$ cat config.mk
export PLATFORM = asap7
export DESIGN_NAME = simultaneous_to_sequential_reg
export DESIGN_NICKNAME = d
export VERILOG_FILES = /design/src/rtl/simultaneous_to_sequential_reg_pkg.sv /design/src/rtl/clk_distance_counter.sv /design/src/rtl/simultaneous_to_sequential_reg.sv
export SDC_FILE = /design/constraint.sdc
export NUM_CORES = 1
export LEC_CHECK = 0
export BUFFER_PORTS_ARGS = -buffer_cell BUFx2_ASAP7_75t_R
export CAP_MARGIN = 20
export CORE_MARGIN = 1
export CORE_UTILIZATION = 35
export CORNER = BC
export CTS_BUF_LIST = BUFx2_ASAP7_75t_R BUFx4_ASAP7_75t_R BUFx8_ASAP7_75t_R
export CTS_CLUSTER_SIZE = 8
export DETAILED_ROUTE_END_ITERATION = 16
export SYNTH_ARGS = -nofsm -noshare
export SYNTH_HDL_FRONTEND = slang
export SYNTH_SLANG_ARGS = --single-unit
export TNS_END_PERCENT = 10
$ cat constraint.sdc
# times in ps, capacitances in fF
create_clock -name clk -period 210 [get_ports clk]
set_clock_uncertainty 5 [all_clocks]
set_input_delay 52.5 -clock clk [delete_from_list [all_inputs] [get_ports clk]]
set_output_delay 52.5 -clock clk [all_outputs]
set_load 2 [all_outputs]
$ cat src/rtl/simultaneous_to_sequential_reg_pkg.sv
// ============================================================================
// Module      : simultaneous_to_sequential_reg_pkg
// Description : State encoding and width helpers shared by the parallel-in /
//               serial-out shift register and its hold counter.
// Revision    : 1.0 - initial release
// ============================================================================
`default_nettype none

package simultaneous_to_sequential_reg_pkg;

    typedef enum logic {
        ST_IDLE  = 1'b0,
        ST_SHIFT = 1'b1
    } state_t;

    // Degenerate zero-sized parameters are treated as one.
    function automatic int notBeingZero(input int value);
        return (value <= 0) ? 1 : value;
    endfunction

    // Bits needed to hold 'value'; never less than one.
    function automatic int bitWidthCal(input int value);
        int width;
        width = 1;
        for (int i = 1; i < 31; i++) begin
            if ((value >> i) != 0) begin
                width = i + 1;
            end
        end
        return width;
    endfunction

endpackage

`default_nettype wire

$ cat src/rtl/clk_distance_counter.sv
// ============================================================================
// Module      : clk_distance_counter
// Description : Counts advancing cycles of the current symbol; 'wrap' flags the
//               last cycle of the hold period.
// Revision    : 1.0 - initial release
// ============================================================================
`default_nettype none

module clk_distance_counter
    import simultaneous_to_sequential_reg_pkg::*;
#(
    parameter int DISTANCE = 1
) (
    input  logic clk,
    input  logic in_ctr_Arst_n,
    input  logic clear,
    input  logic inc,
    output logic wrap
);

    localparam int c_DIST  = notBeingZero(DISTANCE);
    localparam int c_WIDTH = bitWidthCal(c_DIST - 1);

    logic [c_WIDTH-1:0] r_cnt;

    always_ff @(posedge clk or negedge in_ctr_Arst_n) begin
        if (!in_ctr_Arst_n) begin
            r_cnt <= '0;
        end else if (clear) begin
            r_cnt <= '0;
        end else if (inc) begin
            r_cnt <= r_cnt + 1'b1;
        end
    end

    assign wrap = (r_cnt == c_WIDTH'(c_DIST - 1));

endmodule

`default_nettype wire

$ cat src/rtl/simultaneous_to_sequential_reg.sv
// ============================================================================
// Module      : simultaneous_to_sequential_reg
// Description : Parallel-in / serial-out shift register, one symbol per hold
//               period, paced by a downstream shift-enable.
// Revision    : 1.0 - initial release
// ============================================================================
`default_nettype none

module simultaneous_to_sequential_reg
    import simultaneous_to_sequential_reg_pkg::*;
#(
    parameter int DIRECTION    = 1,
    parameter int SHIFT_LEN    = 4,
    parameter int BIT_WIDTH    = 2,
    parameter int CLK_DISTANCE = 1
) (
    input  logic                           clk,
    input  logic                           in_ctr_Arst_n,
    input  logic                           in_ctr_Srst,
    input  logic                           in_ctr_en,
    input  logic                           in_ctr_ld,
    input  logic                           in_ctr_sh_en,
    input  logic [BIT_WIDTH*SHIFT_LEN-1:0] in,
    output logic [BIT_WIDTH-1:0]           out,
    output logic                           out_valid,
    output logic                           out_last,
    output logic                           out_ready,
    output logic                           out_drop
);

    localparam int c_TOTAL   = BIT_WIDTH * SHIFT_LEN;
    localparam int c_LEN     = notBeingZero(SHIFT_LEN);
    localparam int c_SYM_W   = bitWidthCal(c_LEN - 1);
    localparam int c_PENULT  = (c_LEN > 1) ? (c_LEN - 2) : 0;

    state_t               r_state;
    state_t               w_state_next;
    logic [c_TOTAL-1:0]   r_word;
    logic [c_TOTAL-1:0]   w_word_shift;
    logic [BIT_WIDTH-1:0] r_out;
    logic [BIT_WIDTH-1:0] w_first_sym;
    logic [BIT_WIDTH-1:0] w_next_sym;
    logic [c_SYM_W-1:0]   r_sym_cnt;
    logic                 r_last;
    logic                 r_drop;
    logic                 w_shifting;
    logic                 w_dis_wrap;
    logic                 w_adv;
    logic                 w_done;
    logic                 w_ready;
    logic                 w_load;

    assign w_shifting = (r_state == ST_SHIFT);
    assign w_adv      = in_ctr_en & in_ctr_sh_en & w_shifting & w_dis_wrap;
    assign w_done     = w_adv & (r_sym_cnt == c_SYM_W'(c_LEN - 1));
    assign w_ready    = ~w_shifting | w_done;
    assign w_load     = in_ctr_en & in_ctr_ld & w_ready;

    clk_distance_counter #(
        .DISTANCE (CLK_DISTANCE)
    ) u_dis_cnt (
        .clk           (clk),
        .in_ctr_Arst_n (in_ctr_Arst_n),
        .clear         (in_ctr_Srst | w_adv | w_load),
        .inc           (in_ctr_en & in_ctr_sh_en & w_shifting),
        .wrap          (w_dis_wrap)
    );

    // The output end of the word register is the top slice or slice 0.
    generate
        if (DIRECTION > 0) begin : g_msb_first
            assign w_first_sym  = in[c_TOTAL-1 -: BIT_WIDTH];
            assign w_word_shift = r_word << BIT_WIDTH;
            assign w_next_sym   = w_word_shift[c_TOTAL-1 -: BIT_WIDTH];
        end else begin : g_lsb_first
            assign w_first_sym  = in[BIT_WIDTH-1:0];
            assign w_word_shift = r_word >> BIT_WIDTH;
            assign w_next_sym   = w_word_shift[BIT_WIDTH-1:0];
        end
    endgenerate

    always_ff @(posedge clk or negedge in_ctr_Arst_n) begin
        if (!in_ctr_Arst_n) begin
            r_state <= ST_IDLE;
        end else if (in_ctr_Srst) begin
            r_state <= ST_IDLE;
        end else begin
            r_state <= w_state_next;
        end
    end

    always_comb begin
        w_state_next = r_state;
        if (w_load) begin
            w_state_next = ST_SHIFT;
        end else if (w_done) begin
            w_state_next = ST_IDLE;
        end
    end

    always_ff @(posedge clk or negedge in_ctr_Arst_n) begin
        if (!in_ctr_Arst_n) begin
            r_word    <= '0;
            r_out     <= '0;
            r_sym_cnt <= '0;
            r_last    <= 1'b0;
            r_drop    <= 1'b0;
        end else if (in_ctr_Srst) begin
            r_word    <= '0;
            r_out     <= '0;
            r_sym_cnt <= '0;
            r_last    <= 1'b0;
            r_drop    <= 1'b0;
        end else begin
            r_drop <= in_ctr_en & in_ctr_ld & ~w_ready;
            if (w_load) begin
                r_word    <= in;
                r_out     <= w_first_sym;
                r_sym_cnt <= '0;
                r_last    <= (c_LEN == 1);
            end else if (w_done) begin
                r_last <= 1'b0;
            end else if (w_adv) begin
                r_word    <= w_word_shift;
                r_out     <= w_next_sym;
                r_sym_cnt <= r_sym_cnt + 1'b1;
                r_last    <= (r_sym_cnt == c_SYM_W'(c_PENULT));
            end
        end
    end

    assign out       = r_out;
    assign out_valid = w_shifting;
    assign out_last  = r_last;
    assign out_ready = w_ready;
    assign out_drop  = r_drop;

endmodule

`default_nettype wire
==> results.json, run 1 <==
{
  "final_common_cell": "BUFx2",
  "num_rows": 21,
  "min_period_ps": 205.1,
  "initial_core_util_pct": 36.05,
  "cts_buffer_depth": 2,
  "grt_use_total_pct": 4.781,
  "timing.final.crit_share_pct": 97.69,
  "hold_slack_ps": 17.91,
  "syn_avg_cell_area_sq_um": 0.1476,
  "tightestPinTransition_ps": 61.31,
  "fmax_ghz": 4.875,
  "worstSkewPairLatency_ps": 31,
  "finalSetupTns_ps": 0,
  "drive_above_1_share_pct": 31.58,
  "synth.largest_area_cell": "DFFASRHQNx1",
  "cp.required_ps": 153,
  "synth_seq_cells": 14,
  "final_area_sq_um": 15.29,
  "cts_hold_buf": 0,
  "grt_max_degree": 15,
  "syn_inst": 80,
  "yosys_warnings": 1,
  "finalSetupViolCount": 0,
  "tritoncts": "done",
  "final_cell_mix": "BUFx2 (22), DFFASRHQNx1 (14), TIEHIx1 (14)",
  "tritoncts.num_buffers": 3,
  "drc": 0,
  "clkTransAtPathRegs_ps": 19,
  "synthDistinctLibCells": 24,
  "place_area_sq_um": 14.74,
  "use_m4_pct": 2.222,
  "die_w_um": 7.808,
  "busiest_layer": "M2",
  "hold_path_class": "in -> async",
  "area.growth.synth_to_final_pct": 29.50,
  "vias": 843,
  "clock-sinks": 14,
  "slew_headroom_pct": 80.84,
  "drt_iter0_drc": 41,
  "use_m3_pct": 9.101,
  "placed_cells": 151,
  "regToRegSetupSlack_ps": 31,
  "endpoint_kind": "primary output",
  "worst-endpoint-arrival_ps": 148,
  "m2_usage_pct": 10.04,
  "dpl.hpwl_um": 172.1,
  "ant_nets": 0,
  "htree_levels": 1,
  "rsz0062_at_grt": "false",
  "wire_per_inst_um": 1.385,
  "layout.cells.non_filler": 156,
  "grt_first_pass_wirelength_um": 363,
  "synth_area_sq_um": 11.81,
  "grt_remaining_overflow": 0,
  "start_kind": "flop",
  "gp_congestion": 0.4727,
  "status": "finished clean",
  "ir_drop_mv": 5.037,
  "finalMaxSlewViolations": 0,
  "wl_um": 216,
  "nFillCells": 183,
  "io_pins": 20,
  "io_buffer_count": 19,
  "cellLeakagePower_nw": 6.530,
  "clk_root_buffer_cell": "BUFx2",
  "worstSetupPathType": "reg -> out",
  "max_cap_viol_count": 0,
  "grt_pass1_vias": 845,
  "via_per_inst": 5.404,
  "hold_viol_final": 0,
  "synth_top_area_share_pct": 44.94,
  "drt_pass1_iterations": 3,
  "fp.dieH_um": 7.808,
  "p_per_area_nw_per_um2": 11560,
  "crit_path_max_fanout": 6,
  "nets": 129,
  "core-area_sq_um": 32.76,
  "synth-seq-area-share_pct": 44.94,
  "synth.area.top_cells": "DFFASRHQNx1 (45%), AOI22x1 (7.4%), OAI22x1 (7.4%), NOR2x1 (5.2%), INVx1 (4.4%)",
  "diodes": 0,
  "die_area_sq_um": 60.96
}
[repair_timing]
action	4_1_cts	5_1_grt
endpoints found under the setup margin	1	1
pin swaps	1	0
setup buffers	0	1
gates resized for setup	2	0
endpoints found under the hold margin	0	0
[final timing paths]
kind / start / to / depth (start not counted)
setup reg to reg: out_valid / r_sym_cnt[0] / 4
max in group asynchronous: in_ctr_Arst_n / r_word[1] / 1
hold reg to reg: out[0] / out[0] / 1
min in group clk: in[5] / r_word[5] / 3
hold / removal: in_ctr_Arst_n / out[1] / 1
setup / recovery: u_dis_cnt.r_cnt / out_ready / 3
[per-layer routing]
metal | up-vias | share of wire, % | routed length [um]
M3 | 31 | 47 | 101
M6 | 0 | 0 | 0
M2 | 468 | 38 | 82
M1 | 331 | - | -
M4 | 13 | 8.8 | 19
M5 | 0 | 5.6 | 12
M7 | - | 0 | 0
[cells by family after synthesis]
group	Yosys count	synth area share, %
AOI/OAI and AO/OA	26	29.01
buffers and inverters	18	8.765
DFF	14	44.94
other	1	0.3704
and+or+nand+nor	21	16.91
[state kept, by name, summed over array words and instances, names as in the netlist]
name / flops
out: 2
out_valid: 1
out_last: 1
r_sym_cnt: 2
out_drop: 1
r_word: 6
u_dis_cnt.r_cnt: 1
[area by class of cell]
type                       instances  area, sq um  share of cell area [%]
tap                               42        1.225                   8.008
tie                               14       0.6124                   4.004
timing repair buffer              23        1.735                   11.34
multi-input combinational         47        5.497                   35.94
inverter                          12       0.5249                   3.432
sequential                        14        5.307                   34.70
clock buffer                       4       0.3937                   2.574
[critical path: stages, from the launching register on]
cell         delay (ps)
DFFASRHQNx1          45
AND3x2               31
AO21x1               22
BUFx2                18
[cell usage after synthesis (all sizes together)]
cell	count
DFFASRHQN	14
INV	12
NOR2	8
AOI22	6
BUF	6
OAI22	6
AO21	5
NAND2	4
AND3	3
AND2	2
AO32	2
OA211	2
AND4	1
AO221	1
AO31	1
AOI211	1
AOI21	1
NAND3	1
OA21	1
OR3	1
OR4	1
TIEHI	1
[metrics by stage]
step | setup slack, ps | util, % | power, mW
after floorplan | 28.29 | - | 0.09290
after global placement | 9.811 | 44.99 | 0.1040
after detailed placement | 7.964 | 44.99 | 0.1042
after CTS | 2.380 | 46.42 | 0.1776
after global routing | 0.8082 | 46.68 | 0.1830
final | 4.856 | 46.68 | 0.1768
[power breakdown]
| group | switching (mW) | leakage (nW) | internal [mW] |
|---|---|---|---|
| logic | 0.0244 | 4.83 | 0.0152 |
| registers | 0.00242 | 1.41 | 0.0606 |
| clock network | 0.0337 | 0.283 | 0.0406 |
| total | 0.0604 | 6.53 | 0.116 |
(Power assumes the default switching activity.)
==> inputs of run 2 (changes only) <==
--- a/config.mk
+++ b/config.mk
@@ -8,11 +8,12 @@
 export BUFFER_PORTS_ARGS = -buffer_cell BUFx2_ASAP7_75t_R
 export CAP_MARGIN = 20
 export CORE_MARGIN = 1
-export CORE_UTILIZATION = 35
+export CORE_UTILIZATION = 51
 export CORNER = BC
 export CTS_BUF_LIST = BUFx2_ASAP7_75t_R BUFx4_ASAP7_75t_R BUFx8_ASAP7_75t_R
 export CTS_CLUSTER_SIZE = 8
 export DETAILED_ROUTE_END_ITERATION = 16
+export PLACE_DENSITY = 0.76
 export SYNTH_ARGS = -nofsm -noshare
 export SYNTH_HDL_FRONTEND = slang
 export SYNTH_SLANG_ARGS = --single-unit
==> run 2 against run 1 <==
  * Via count up 4.6%
  * Die area down 24%
  * First-iteration DRC count up 7.3%
  * Sequential share of layout area up 0.17 points
  * Non-clock buffer count up 2
  * Clock power down 1%
  * Register-to-register slack worse by 13 ps
  * Count of clock-buffer cells in the layout unchanged
  * Wire length down 6.5%
  * Critical path depth unchanged
  * Flip-flop and latch count unchanged
  * Cell area down 0.48%
  * Largest cell class unchanged
==> results.json, run 2 (synthesis results as in run 1) <==
{
  "initial_core_util_pct": 54.14,
  "gp_congestion": 0.5187,
  "largest_register_ffs": 6,
  "nFillCells": 124,
  "slew_headroom_pct": 81.24,
  "totalPowerFinal_mw": 0.1749,
  "layout.cells.non_filler": 150,
  "io_buffer_count": 19,
  "htree_levels": 1,
  "wl_um": 202,
  "hold_viol_final": 0,
  "core-area_sq_um": 21.81,
  "fin_util_pct": 69.79,
  "ant_nets": 0,
  "die_w_um": 6.812,
  "cp_slowest_stage_delay_ps": 56,
  "pre_cts_slack_ps": 13.54,
  "drt_iter0_drc": 44,
  "timing.final.crit_share_pct": 97.70,
  "cellLeakagePower_nw": 6.700,
  "drive_above_1_share_pct": 31.90,
  "cp_cell_sequence": "NOR2x2 -> AO21x1 -> BUFx2",
  "num_rows": 17,
  "cts_buffer_depth": 2,
  "cts_hold_buf": 0,
  "finalSetupViolCount": 0,
  "final_common_cell": "BUFx2",
  "fp.dieH_um": 6.812,
  "top_register": "r_word",
  "grt_first_pass_wirelength_um": 331,
  "final_cell_mix": "BUFx2 (22), DFFASRHQNx1 (14), TIEHIx1 (14)",
  "place_area_sq_um": 14.42,
  "dpl.hpwl_um": 160.3,
  "worstSkewPairLatency_ps": 31,
  "status": "finished clean",
  "cpMaxStageDelayCell": "DFFASRHQNx1",
  "grt_use_total_pct": 5.781,
  "grt_pass1_vias": 824,
  "drt_pass1_iterations": 2,
  "seq_area_sq_um": 5.307,
  "placed_cells": 142,
  "ir_drop_mv": 4.810,
  "multi_input_area_sq_um": 5.482,
  "min_period_ps": 205.2,
  "p_per_area_nw_per_um2": 11490,
  "tritoncts": "done",
  "die_area_sq_um": 46.40,
  "start_kind": "flop",
  "grt_max_degree": 15,
  "endpoint_kind": "primary output",
  "worst-endpoint-arrival_ps": 148,
  "clock-sinks": 14,
  "regToRegSetupSlack_ps": 18,
  "nets": 131,
  "diodes": 0,
  "drc": 0,
  "io_pins": 20,
  "worstSetupPathType": "reg -> out",
  "layout_setup_ws_ps": 4.833,
  "via_per_inst": 5.880,
  "tritoncts.num_buffers": 3,
  "crit_path_max_fanout": 5,
  "reg2reg_depth": 5,
  "r2r-start": "r_sym_cnt[0]",
  "tightestPinTransition_ps": 60.04,
  "max_cap_viol_count": 0,
  "wire_per_inst_um": 1.347,
  "finalMaxSlewViolations": 0,
  "hold_path_class": "in -> async",
  "rsz0062_at_grt": "false",
  "clkTransAtPathRegs_ps": 18,
  "clk_root_buffer_cell": "BUFx2",
  "cp.required_ps": 153,
  "final_area_sq_um": 15.22,
  "hold_slack_ps": 17.44,
  "vias": 882,
  "area.growth.synth_to_final_pct": 28.89,
  "fmax_ghz": 4.874,
  "grt_remaining_overflow": 0,
  "r2r_end": "r_word[3]",
  "finalSetupTns_ps": 0
}
-- run 2: how the worst max path moves through the flow --
| stage | start | endpoint | cells after the start |
|---|---|---|---|
| global route | r_sym_cnt[0] | out_ready | 3 |
| global placement | in_ctr_en | r_sym_cnt[0] | 6 |
| floorplan | in_ctr_en | out_ready | 4 |
| CTS | r_sym_cnt[0] | out_ready | 3 |
| finish | r_sym_cnt[0] | out_ready | 3 |
| detailed placement | in_ctr_en | r_sym_cnt[0] | 6 |
-- run 2: cell type report --
cell class | instances | area share [%]
tap | 34 | 6.513
sequential | 14 | 34.87
inverter | 12 | 3.448
clock buffer | 4 | 2.586
timing repair buffer | 25 | 12.55
tie | 14 | 4.023
multi-input combinational | 47 | 36.02
-- run 2: worst max-delay path, delay by kind of cell, from the launching register on --
kind | cells | cell delay (ps)
AND/OR/NAND/NOR | 1 | 16
buffers and inverters | 1 | 18
AO/OA/AOI/OAI | 1 | 24
flip-flops | 1 | 56
-- run 2: routing by layer --
metal  GRT usage [%]  wire length, um  up-vias
M7                 0                0        -
M1                 -                -      335
M5             2.634               10        0
M6                 0                0        0
M3             11.56               99       53
M2             11.56               67      480
M4             2.669               24       14
-- run 2: power by group --
part	switching (mW)	internal [mW]	total [mW]
logic	0.0239	0.0143	0.0383
registers	0.00260	0.0606	0.0633
clock network	0.0328	0.0406	0.0734
-- run 2: timing repair --
item	in CTS	in global routing
setup endpoints to repair	1	1
resized for setup	1	0
setup buffers	0	4
pin swaps	1	1
==> inputs of run 3 (changes only) <==
--- a/config.mk
+++ b/config.mk
@@ -8,12 +8,13 @@
 export BUFFER_PORTS_ARGS = -buffer_cell BUFx2_ASAP7_75t_R
 export CAP_MARGIN = 20
 export CORE_MARGIN = 1
-export CORE_UTILIZATION = 51
+export CORE_UTILIZATION = 56
 export CORNER = BC
 export CTS_BUF_LIST = BUFx2_ASAP7_75t_R BUFx4_ASAP7_75t_R BUFx8_ASAP7_75t_R
 export CTS_CLUSTER_SIZE = 8
 export DETAILED_ROUTE_END_ITERATION = 16
-export PLACE_DENSITY = 0.76
+export GPL_TIMING_DRIVEN = 0
+export PLACE_DENSITY = 0.83
 export SYNTH_ARGS = -nofsm -noshare
 export SYNTH_HDL_FRONTEND = slang
 export SYNTH_SLANG_ARGS = --single-unit
==> run 3 against run 2 <==
  * Clock power down 1%
  * Via count shrank 0.45%
  * Worst setup slack hardly changed
  * Sequential share of layout area down 0.10 points
  * First-iteration DRC count down 48%
==> results.json, run 3 (synthesis results as in run 1) <==
{
  "status": "finished clean",
  "top_register": "r_word",
  "largest_register_ffs": 6,
  "tritoncts.num_buffers": 3,
  "use_m4_pct": 2.376,
  "place_area_sq_um": 14.62,
  "start_kind": "flop",
  "seq_area_sq_um": 5.307,
  "tritoncts": "done",
  "finalMaxSlewViolations": 0,
  "drive_above_1_share_pct": 31.90,
  "totalPowerFinal_mw": 0.1776,
  "busiest_layer": "M2",
  "via_per_inst": 5.932,
  "hold_viol_final": 0,
  "hold_slack_ps": 18.73,
  "m2_usage_pct": 13.04,
  "fmax_ghz": 4.874,
  "grt_use_total_pct": 6.341,
  "hold_path_class": "in -> async",
  "p_clk_share_pct": 41.0,
  "rsz0062_at_grt": "false",
  "diodes": 0,
  "final_common_cell": "BUFx2",
  "htree_levels": 1,
  "use_m3_pct": 12.80,
  "dpl.hpwl_um": 154.2,
  "grt_max_degree": 15,
  "worstSetupPathType": "reg -> out",
  "cp.required_ps": 153,
  "clkTransAtPathRegs_ps": 18,
  "switchingPower_mw": 0.05955,
  "area.growth.synth_to_final_pct": 29.26,
  "io_pins": 20,
  "drt_iter0_drc": 23,
  "io_buffer_count": 18,
  "timing.final.crit_share_pct": 97.69,
  "initial_core_util_pct": 60.27,
  "wl_um": 206,
  "cellLeakagePower_nw": 6.810,
  "worst-endpoint-arrival_ps": 148,
  "ir_drop_mv": 3.663,
  "slew_headroom_pct": 80.73,
  "crit_path_max_fanout": 3,
  "final_area_sq_um": 15.27,
  "cts_buffer_depth": 2,
  "p_sw_share_pct": 33.53,
  "power_frac_comb_pct": 23.5,
  "gp_congestion": 0.4815,
  "p_per_area_nw_per_um2": 11630,
  "max_cap_viol_count": 0,
  "die_w_um": 6.592,
  "clock-sinks": 14,
  "ant_nets": 0,
  "endpoint_kind": "primary output",
  "nFillCells": 99,
  "grt_pass1_vias": 850,
  "final_cell_mix": "BUFx2 (23), DFFASRHQNx1 (14), TIEHIx1 (14)",
  "finalSetupTns_ps": 0,
  "vias": 878,
  "pwr-share-seq_pct": 35.5,
  "wire_per_inst_um": 1.392,
  "grt_remaining_overflow": 0,
  "clk_root_buffer_cell": "BUFx2",
  "multi_input_area_sq_um": 5.482,
  "min_period_ps": 205.2,
  "drc": 0,
  "layout_setup_ws_ps": 4.847,
  "nets": 131,
  "die_area_sq_um": 43.45,
  "num_rows": 16,
  "cts_hold_buf": 0,
  "finalSetupViolCount": 0,
  "fp.dieH_um": 6.592,
  "core-area_sq_um": 19.60,
  "pre_cts_slack_ps": -5.182,
  "tightestPinTransition_ps": 61.67,
  "drt_pass1_iterations": 2,
  "p_int_mw": 0.1181,
  "grt_first_pass_wirelength_um": 344,
  "worstSkewPairLatency_ps": 31
}
## run 3: cell types whose count changed in the layout (fill, tap and decap cells not counted)
cell,previous run,this run
BUFx2,22,23
BUFx3,6,3
BUFx6f,0,2
## run 3: timing repair
action / 4_1_cts / 5_1_grt
gates resized for setup: 4 / 0
setup buffers: 2 / 0
setup endpoints to repair: 1 / 0
## run 3: path summary, 6_finish.rpt
| path | from | end | slack (ps) | depth (start not counted) |
|---|---|---|---|---|
| max | u_dis_cnt.r_cnt | out_ready | 5 | 4 |
| min | in_ctr_Arst_n | r_sym_cnt[0] | 19 | 1 |
| max reg2reg | u_dis_cnt.r_cnt | r_word[2] | 22 | 7 |
| min reg2reg | out[0] | out[0] | 34 | 1 |
| max in group asynchronous | in_ctr_Arst_n | out[0] | 171 | 1 |
| min in group clk | in[3] | r_word[3] | 28 | 3 |
## run 3: cell type report
cell class / instances / share of cell area, %
Multi-Input combinational cell: 47 / 35.91
Sequential cell: 14 / 34.77
Timing Repair Buffer: 20 / 9.838
Tap cell: 32 / 6.113
Tie cell: 14 / 4.011
Inverter: 12 / 3.438
Buffer: 5 / 3.343
Clock buffer: 4 / 2.579
## run 3: power groups by stage
stage                     Sequential, mW  Clock [mW]  Combinational (mW)
after floorplan                   0.0646           0              0.0283
after global placement            0.0648           0              0.0399
after detailed placement          0.0649           0              0.0403
after CTS                         0.0631      0.0738              0.0416
after global routing              0.0631      0.0770              0.0437
final                             0.0631      0.0727              0.0418
## run 3: metal layers
metal  share of wire (%)  vias to the layer above  wire (um)
M2                    36                      481         74
M5                   4.4                        0          9
M1                     -                      335          -
M4                   9.7                       15         20
M7                     0                        -          0
M3                    49                       47        101
M6                     0                        0          0
## run 3: metrics by stage
stage | utilization [%] | cells
final | 77.90 | 148
after global routing | 77.90 | 148
after CTS | 77.90 | 148
after detailed placement | 74.63 | 143
after global placement | 74.63 | 143
after floorplan | - | 93
## run 3: critical path, cell delays in order, from the launching register on
cell	delay (ps)
DFFASRHQNx1	45
AND3x1	23
BUFx6f	13
AO21x1	18
BUFx3	17
